$ cat src/rtl/march_bist_pkg.sv
// Shared types and March C- element tables for the memory BIST engine.
// Tables are bit-masks indexed by element number (bit 0 = M0).
package march_bist_pkg;

  localparam int MAX_DW = 64;

  typedef enum logic [1:0] {
    ST_IDLE  = 2'd0,
    ST_RUN   = 2'd1,
    ST_DRAIN = 2'd2,
    ST_DONE  = 2'd3
  } state_t;

  typedef enum logic [2:0] {
    EL_M0 = 3'd0,
    EL_M1 = 3'd1,
    EL_M2 = 3'd2,
    EL_M3 = 3'd3,
    EL_M4 = 3'd4,
    EL_M5 = 3'd5
  } elem_t;

  // 1 = element walks addresses N-1..0
  localparam logic [5:0] EL_DOWN     = 6'b111000;
  localparam logic [5:0] EL_FIRST_RD = 6'b111110;
  // 1 = read expects ~D
  localparam logic [5:0] EL_RD_INV   = 6'b010100;
  localparam logic [5:0] EL_HAS_WR   = 6'b011111;
  // 1 = write stores ~D
  localparam logic [5:0] EL_WR_INV   = 6'b001010;

  function automatic logic el_flag(input logic [5:0] tbl, input elem_t e);
    logic f;
    f = 1'b0;
    for (int i = 0; i < 6; i++)
      if (int'(e) == i) f = tbl[i];
    return f;
  endfunction

  function automatic logic [MAX_DW-1:0] bg_pattern(input int b, input int dw);
    logic [MAX_DW-1:0] p;
    p = '0;
    for (int i = 0; i < MAX_DW; i++)
      if (b >= 1 && i < dw) p[i] = ((i >> (b - 1)) & 1) != 0;
    return p;
  endfunction

endpackage

$ cat src/rtl/march_addr_gen.sv
// Up/down address counter for one March element; reloads for the next
// element's direction on the last address instead of wrapping.
module march_addr_gen #(
  parameter int ADDR_W = 6
) (
  input  logic              clk,
  input  logic              rst,
  input  logic              i_clear,
  input  logic              i_step,
  input  logic              i_down,
  input  logic              i_next_down,
  output logic [ADDR_W-1:0] o_addr,
  output logic              o_last
);

  localparam logic [ADDR_W-1:0] ADDR_MAX = '1;

  logic [ADDR_W-1:0] r_addr;

  assign o_addr = r_addr;
  assign o_last = i_down ? (r_addr == '0) : (r_addr == ADDR_MAX);

  always_ff @(posedge clk or posedge rst) begin
    if (rst) begin
      r_addr <= '0;
    end else if (i_clear) begin
      r_addr <= '0;
    end else if (i_step) begin
      if (o_last)
        r_addr <= i_next_down ? ADDR_MAX : '0;
      else if (i_down)
        r_addr <= r_addr - 1'b1;
      else
        r_addr <= r_addr + 1'b1;
    end
  end

endmodule

$ cat src/rtl/march_bist_engine.sv
// March C- BIST engine: drives a synchronous single-port RAM, compares
// read data one cycle later, logs first failure and a saturating count.
module march_bist_engine
  import march_bist_pkg::*;
#(
  parameter int ADDR_W = 6,
  parameter int DATA_W = 8,
  parameter int NUM_BG = 1,
  parameter int CNT_W  = 16
) (
  input  logic                          clk,
  input  logic                          rst,
  input  logic                          start,
  input  logic                          abort,
  input  logic                          stop_on_fail,
  output logic                          mem_cs,
  output logic                          mem_we,
  output logic [ADDR_W-1:0]             mem_addr,
  output logic [DATA_W-1:0]             mem_wdata,
  input  logic [DATA_W-1:0]             mem_rdata,
  output logic                          bist_busy,
  output logic                          done,
  output logic                          pass,
  output logic [CNT_W-1:0]              fail_cnt,
  output logic                          fail_valid,
  output logic [ADDR_W-1:0]             fail_addr,
  output logic [2:0]                    fail_elem,
  output logic [$clog2(NUM_BG+1)-1:0]   fail_bg,
  output logic [DATA_W-1:0]             fail_syndrome
);

  localparam int BG_W = $clog2(NUM_BG + 1);
  localparam logic [BG_W-1:0]  BG_LAST = BG_W'(NUM_BG - 1);
  localparam logic [CNT_W-1:0] CNT_MAX = '1;

  state_t              r_state, w_state_next;
  elem_t               r_elem, w_elem_next, r_cmp_elem, r_fail_elem;
  logic                r_phase, r_stop_on_fail, r_done, r_fail_valid, r_cmp_valid;
  logic [BG_W-1:0]     r_bg, r_cmp_bg, r_fail_bg;
  logic [CNT_W-1:0]    r_fail_cnt;
  logic [ADDR_W-1:0]   r_cmp_addr, r_fail_addr, w_addr;
  logic [DATA_W-1:0]   r_exp, r_fail_syn;
  logic [DATA_W-1:0]   w_pat, w_exp, w_wdata, w_rd_diff;
  logic                w_run, w_active, w_accept, w_rw_elem, w_op_rd, w_addr_done;
  logic                w_step, w_addr_last, w_test_last, w_mismatch, w_to_done;

  assign w_pat       = DATA_W'(bg_pattern(int'(r_bg), DATA_W));
  assign w_run       = (r_state == ST_RUN);
  assign w_active    = w_run || (r_state == ST_DRAIN);
  assign w_accept    = start && !abort && (r_state == ST_IDLE || r_state == ST_DONE);
  assign w_rw_elem   = el_flag(EL_FIRST_RD, r_elem) && el_flag(EL_HAS_WR, r_elem);
  assign w_op_rd     = el_flag(EL_FIRST_RD, r_elem) && !r_phase;
  assign w_addr_done = r_phase || !w_rw_elem;
  assign w_step      = w_run && w_addr_done;
  assign w_elem_next = (r_elem == EL_M5) ? EL_M0 : elem_t'(r_elem + 3'd1);
  assign w_test_last = w_step && w_addr_last && (r_elem == EL_M5) && (r_bg == BG_LAST);
  assign w_exp       = el_flag(EL_RD_INV, r_elem) ? ~w_pat : w_pat;
  assign w_wdata     = el_flag(EL_WR_INV, r_elem) ? ~w_pat : w_pat;
  assign w_rd_diff   = r_exp ^ mem_rdata;
  assign w_mismatch  = w_active && r_cmp_valid && (w_rd_diff != '0);
  assign w_to_done   = (w_state_next == ST_DONE) && (r_state != ST_DONE);

  march_addr_gen #(.ADDR_W(ADDR_W)) u_addr_gen (
    .clk         (clk),
    .rst         (rst),
    .i_clear     (w_accept),
    .i_step      (w_step),
    .i_down      (el_flag(EL_DOWN, r_elem)),
    .i_next_down (el_flag(EL_DOWN, w_elem_next)),
    .o_addr      (w_addr),
    .o_last      (w_addr_last)
  );

  assign mem_cs        = w_run;
  assign mem_we        = w_run && !w_op_rd;
  assign mem_addr      = w_run ? w_addr : '0;
  assign mem_wdata     = (w_run && !w_op_rd) ? w_wdata : '0;
  assign bist_busy     = w_active;
  assign done          = r_done;
  assign pass          = r_done && (r_fail_cnt == '0);
  assign fail_cnt      = r_fail_cnt;
  assign fail_valid    = r_fail_valid;
  assign fail_addr     = r_fail_addr;
  assign fail_elem     = r_fail_elem;
  assign fail_bg       = r_fail_bg;
  assign fail_syndrome = r_fail_syn;

  always_ff @(posedge clk or posedge rst) begin
    if (rst) r_state <= ST_IDLE;
    else     r_state <= w_state_next;
  end

  always_comb begin
    w_state_next = r_state;
    case (r_state)
      ST_IDLE:  if (start && !abort) w_state_next = ST_RUN;
      ST_RUN: begin
        if (abort)                            w_state_next = ST_IDLE;
        else if (w_mismatch && r_stop_on_fail) w_state_next = ST_DONE;
        else if (w_test_last)                 w_state_next = ST_DRAIN;
      end
      ST_DRAIN: w_state_next = abort ? ST_IDLE : ST_DONE;
      ST_DONE: begin
        if (abort)      w_state_next = ST_IDLE;
        else if (start) w_state_next = ST_RUN;
      end
      default:  w_state_next = ST_IDLE;
    endcase
  end

  always_ff @(posedge clk or posedge rst) begin
    if (rst) begin
      r_elem         <= EL_M0;
      r_phase        <= 1'b0;
      r_bg           <= '0;
      r_stop_on_fail <= 1'b0;
      r_done         <= 1'b0;
      r_fail_cnt     <= '0;
      r_fail_valid   <= 1'b0;
      r_fail_addr    <= '0;
      r_fail_elem    <= EL_M0;
      r_fail_bg      <= '0;
      r_fail_syn     <= '0;
      r_cmp_valid    <= 1'b0;
      r_exp          <= '0;
      r_cmp_addr     <= '0;
      r_cmp_elem     <= EL_M0;
      r_cmp_bg       <= '0;
    end else begin
      if (w_accept) begin
        r_elem         <= EL_M0;
        r_phase        <= 1'b0;
        r_bg           <= '0;
        r_stop_on_fail <= stop_on_fail;
        r_done         <= 1'b0;
        r_fail_cnt     <= '0;
        r_fail_valid   <= 1'b0;
        r_fail_addr    <= '0;
        r_fail_elem    <= EL_M0;
        r_fail_bg      <= '0;
        r_fail_syn     <= '0;
      end else begin
        if (w_run) begin
          if (!w_addr_done) begin
            r_phase <= 1'b1;
          end else begin
            r_phase <= 1'b0;
            if (w_addr_last) begin
              r_elem <= w_elem_next;
              if (r_elem == EL_M5) r_bg <= r_bg + 1'b1;
            end
          end
        end
        if (w_mismatch) begin
          if (r_fail_cnt != CNT_MAX) r_fail_cnt <= r_fail_cnt + 1'b1;
          if (!r_fail_valid) begin
            r_fail_valid <= 1'b1;
            r_fail_addr  <= r_cmp_addr;
            r_fail_elem  <= r_cmp_elem;
            r_fail_bg    <= r_cmp_bg;
            r_fail_syn   <= w_rd_diff;
          end
        end
        // abort clears done; a completed or stopped test sets it
        if (w_state_next == ST_IDLE) r_done <= 1'b0;
        else if (w_to_done)          r_done <= 1'b1;
      end
      r_cmp_valid <= w_run && w_op_rd;
      r_exp       <= w_exp;
      r_cmp_addr  <= w_addr;
      r_cmp_elem  <= r_elem;
      r_cmp_bg    <= r_bg;
    end
  end

endmodule

$ cat config.mk
export PLATFORM = ihp-sg13g2
export DESIGN_NAME = march_bist_engine
export DESIGN_NICKNAME = d
export VERILOG_FILES = /design/src/rtl/march_bist_pkg.sv /design/src/rtl/march_addr_gen.sv /design/src/rtl/march_bist_engine.sv
export SDC_FILE = /design/constraint.sdc
export NUM_CORES = 1
export LEC_CHECK = 0
export ABC_AREA = 1
export BUFFER_PORTS_ARGS = -buffer_cell sg13g2_buf_2
export CORE_ASPECT_RATIO = 1.1
export CORE_MARGIN = 20
export CORE_UTILIZATION = 30
export DETAILED_ROUTE_END_ITERATION = 8
export GPL_ROUTABILITY_DRIVEN = 0
export MAX_ROUTING_LAYER = Metal4
export SETUP_SLACK_MARGIN = 0.3
export SKIP_CTS_REPAIR_TIMING = 1
export SYNTH_ARGS = -nofsm -noshare
export SYNTH_HDL_FRONTEND = slang
export SYNTH_SLANG_ARGS = --single-unit
$ cat constraint.sdc
create_clock -name clk -period 2.61 [get_ports clk]
set_clock_uncertainty 0.2 [all_clocks]
set_input_delay 0.261 -clock clk [delete_from_list [all_inputs] [get_ports clk]]
set_output_delay 0.261 -clock clk [all_outputs]
set_load 0.02 [all_outputs]
======== Yosys cells after proc, flatten, opt, wreduce, memory -nomap -nowiden ========
Cells that the tools add are included.
word-level totals
  output and inout bits ................... 54
  register bits after elaboration ......... 69
  word-level logic and storage cells ...... 177
operators by class
  $lt $le $gt $ge ......................... 1
  shift-type cells ........................ 8
  eq/ne operators ......................... 17
  bitwise gates (word level) .............. 3
  add/subtract/negate cells ............... 6
  reductions and logical operators ........ 40
  mux-type cells .......................... 84
operators with widths
  cell                   count
  $shr 3x32->1 const A   4
  $shr 1x32->1 const A   2
  $shr 2x32->1 const A   2
  $mux 6                 9
  $mux 1                 50
  $mux 16                3
  $mux 8                 6
  $eq 3x3->1 const B     8
  $mux 3                 8
  $add 16x1->16 const B  1
  $logic_not 16->1       1
  $ne 16x16->1 const B   1
  $logic_and 1x1->1      15
  $mux 2                 7
  $reduce_bool 2->1      7
  $not 8->8              1
  $pmux 2 s4             1
  $reduce_bool 8->1      1
  $xor 8x8->8            1
  $add 6x1->6 const B    1
  $eq 2x2->1 const B     3
  $eq 6x6->1 const B     1
  $logic_not 6->1        1
  $sub 6x1->6 const B    1
  17 further kinds       24

======== Longest topological paths before layout ========
  depth after elaboration ................. 23
  gate-level depth with buffers ........... 14
  depth with buffers taken out ............ 14

======== Cells and area by module ========
A second synthesis with hierarchy kept.
unflattened totals
  cell total of the unflattened synthesis .. 420
  area, all modules ....................... 6132.7 um^2
by module, submodules not included
  module             cells an instance  times used  area an instance (um^2)
  march_bist_engine  337                1           5116.6
  march_addr_gen     83                 1           1016.1

======== Worst setup path after synthesis ========
No wires, ideal clock.
  kind .................................... reg2reg
  start point ............................. reg r_fail_cnt[2] (netlist: fail_cnt[2])
  end point ............................... reg r_fail_cnt[9] (netlist: fail_cnt[9])
  path buffers ............................ 1
  required time ........................... 2292 ps
  cell stages (with the launch flop) ...... 12
  arrival time ............................ 1463 ps
  slack ................................... 829 ps
  library setup time ...................... 118 ps
  clock period less this slack ............ 1781 ps
  path through ............................ dfrbpq_1 -> inv_1 -> nor3_2 -> nand4_1 -> nor3_2 -> nand4_1 -> nor3_2 -> nand3_1 -> nand2_2 -> buf_8 -> nand2_2 -> nand2_1
on the way
  longest elaborated chain between the ends .. 4
RTL lines
  what                    line                      text
  from (decl)             march_bist_engine.sv:40   logic [CNT_W-1:0] r_fail_cnt;
  from (signal assigned)  march_bist_engine.sv:155  if (r_fail_cnt != CNT_MAX) r_fail_cnt <= r_fail_cnt + 1'b1;
  $add 16x1->16           march_bist_engine.sv:155
  $mux 16                 march_bist_engine.sv:155
  $mux 16                 march_bist_engine.sv:154  if (w_mismatch) begin
  $mux 16                 march_bist_engine.sv:130  if (w_accept) begin
Several ways; a longest one is shown, not always the timed one. The select of a mux whose other input is x is not followed.
A chain may end at the register's enable or synchronous reset.

======== Worst setup path in the final report ========
  start point ............................. reg r_fail_cnt[0] (netlist: fail_cnt[0])
  end point ............................... reg r_fail_cnt[10] (netlist: fail_cnt[10])
The elaborated chain is that of the path after synthesis.

==> summary.md <==
| Metric | Value |
|---|---|
| Status | `complete, but fails checks` |
| Violated checks | `fanout limit` |
| Setup crit end kind | `flip-flop` |
| HPWL Detailed | `9300 um` |
| FP Rows | `38` |
| IO buf count | `66` |
| Vias in the first global route | `2,884` |
| Pins over their fanout limit | `1` |
| Slew @ Worst Pin | `0.248 ns` |
| Clock-pin slew on the worst setup and hold paths | `0.03 ns` |
| Mux cell area share after synthesis | `0%` |
| Post-synthesis simple-gate area fraction | `26.9%` |
| Grt ovf | `0` |
| Largest net degree at the start of global routing | `17` |
| Drt pass-1 iters | `4` |
| Core box area | `0.0191 mm^2` |
| DR iter-0 viols | `126` |
| Drt wl/cell | `22.9 um` |
| Number of fillers in the final layout | `1,242` |
| Skew-Pair Late Insertion Delay | `0.30 ns` |
| Clock root buffer master | `buf_8` |
| Endpoints failing setup | `0` |
| Final hold vios | `0` |
| Final core utilization | `38.4%` |
| Max-cap viol count | `0` |
| Xor/xnor cell area share of the yosys netlist | `4.44%` |
| Leakage power | `771 nW` |
| Worst path required time | `2.59 ns` |
| Drt via density | `5.57` |
| All-layer global routing usage | `6.98%` |
| Period utilization | `79.7%` |
| Commonest non-fill, non-tap cells in the layout | `inv_1, buf_2, nand2_1` |
| RSZ-0062 raised after global routing | `false` |
| Crit-path max FO | `8` |
| Vias post-DR | `2,786` |
| Die Span X | `174 um` |
| Reg2Reg Setup Slack | `0.53 ns` |
| P per Cell Area | `421 mW/mm^2` |
| Final WL | `11,400 um` |
| WP data arrival | `2.06 ns` |
| Post-synthesis compound-gate area fraction | `7.77%` |
| Synthesized area per cell | `14.5 um^2` |
| Max Buffers Root-to-Sink | `2` |
| Antenna Diode Count | `0` |
| Layout cell share with drive strength beyond 1 | `20.8%` |
| Net Count, Synth | `418` |
| Post-Synthesis Cell Area | `0.00589 mm^2` |
| Yosys cell types | `22` |
| CTS sink cnt | `63` |
| Die ar. | `0.0324 mm^2` |
| Critical path type | `flip-flop to flip-flop` |
| Htree depth | `4` |
| Global-route wire length before repair | `18,200 um` |
| Clock tree from TritonCTS | `done` |
| Antenna violations before repair | `0` |
| Io pins | `67` |
| Number of synthesized register bits | `63` |
| Initial core utilization | `30.8%` |
| Clock buffer count from CTS | `17` |
| Fin crit period | `2.08 ns` |
| Drt drc | `0` |
| Synth-to-Final Area Change | `24.4%` |
| Setup TNS | `0 ns` |
| Largest family of logic cells by synthesized area | `simple AND/OR/NAND/NOR gates` |
| Worst Setup Start Kind | `flip-flop` |
| # Taps | `0` |
| Seq/Total Area, Yosys | `52.4%` |
| Post-Synthesis Cells | `405` |
| YS warnings | `1` |
| Fmax | `0.481 GHz` |
| Commonest non-fill, non-tap cell in the layout | `inv_1` |
| Nets | `514` |
| Die H | `187 um` |
| Hold Crit Class | `flip-flop to flip-flop` |
| Routed Antenna Nets | `0` |
| VDD IR max | `31,000 uV` |
| Max-slew violations | `0` |
| Worst relative slew slack | `90.1%` |
==> path summary, 6_finish.rpt <==
kind,startpoint,to,cells past startpoint
worst max-delay path,fail_cnt[0],fail_cnt[10],11
worst min-delay path,u_addr_gen.o_addr[4],r_cmp_addr[4],0
worst max register to register,fail_cnt[0],fail_cnt[10],11
worst min register to register,u_addr_gen.o_addr[4],r_cmp_addr[4],0
max in group asynchronous,rst,u_addr_gen.o_addr[0],5
min in group asynchronous,rst,fail_addr[5],2
==> Yosys cell counts (all sizes together) <==
cell / count / area (um^2)
a21o: 1 / 12.7
a21oi: 12 / 109
and2: 2 / 18.1
buf: 13 / 112
dfrbpq: 63 / 3090
inv: 71 / 388
nand2: 81 / 639
nand2b: 2 / 18.1
nand3: 21 / 191
nand4: 3 / 32.7
nor2: 50 / 363
nor2b: 4 / 36.3
nor3: 21 / 220
nor4: 6 / 65.3
o21ai: 37 / 336
xnor2: 8 / 116
xor2: 10 / 145
==> per-layer routing <==
metal / wire length (um) / up-vias / part of all wire (%) / global-route usage [%]
Metal2: 6300 / 1216 / 55 / 13.2
Metal4: 268 / 0 / 2.3 / 0
Metal5: 0 / - / 0 / -
Metal3: 4870 / 57 / 43 / 7.54
Metal1: - / 1513 / - / -
==> worst max-delay path, stage by stage (launching register included) <==
cell and delay (ns):
dfrbpq_1 0.25, nand2_2 0.10, nor3_2 0.15, nand4_1 0.22, nor3_2 0.19, nand4_1 0.19
nor3_2 0.12, nand3_1 0.13, buf_1 0.13, buf_1 0.15, nand3_1 0.07, nand2_1 0.06
==> where the power goes <==
group          internal (W)  switching [W]
logic              0.000123       0.000190
registers           0.00145      0.0000712
clock network      0.000916       0.000330
==> area by class of cell <==
type                    count  area (um^2)  share of cell area [%]
repair buffers             90          795                    10.8
clock inverters             1         5.44                  0.0743
flip-flops and latches     63         3090                    42.1
multi-input cells         258         2300                    31.4
clock buffers              17          749                    10.2
inverters                  71          388                    5.30
==> through the flow <==
step	instances	setup WS (ns)	area [um^2]	total power, W	hold slack (ns)
global route	500	0.328	7320	0.00320	0.0224
floorplan	405	0.829	5890	0.00173	0.00261
global placement	480	0.557	6540	0.00184	0.0188
detailed placement	480	0.515	6540	0.00185	0.0202
finish	500	0.531	7320	0.00308	0.0223
CTS	498	0.524	7290	0.00310	-0.0487
==> flip-flops by register name (all words and copies together) (netlist names) <==
name,flops
r_cmp_bg,1
r_stop_on_fail,1
fail_elem,3
r_bg,1
r_cmp_valid,1
fail_cnt,16
r_cmp_addr,6
done,1
r_exp,2
fail_addr,6
fail_bg,1
fail_valid,1
r_phase,1
u_addr_gen.o_addr,6
r_cmp_elem,3
fail_syndrome,8
r_elem,3
r_state,2
==> kinds of logic after synthesis <==
logic type,Yosys count
DFF,63
and+or+nand+nor,190
AOI/OAI and AO/OA,50
buffers and inverters,84
xor gates and xnor gates,18
No activity file was read; power rests on OpenSTA's default activity.
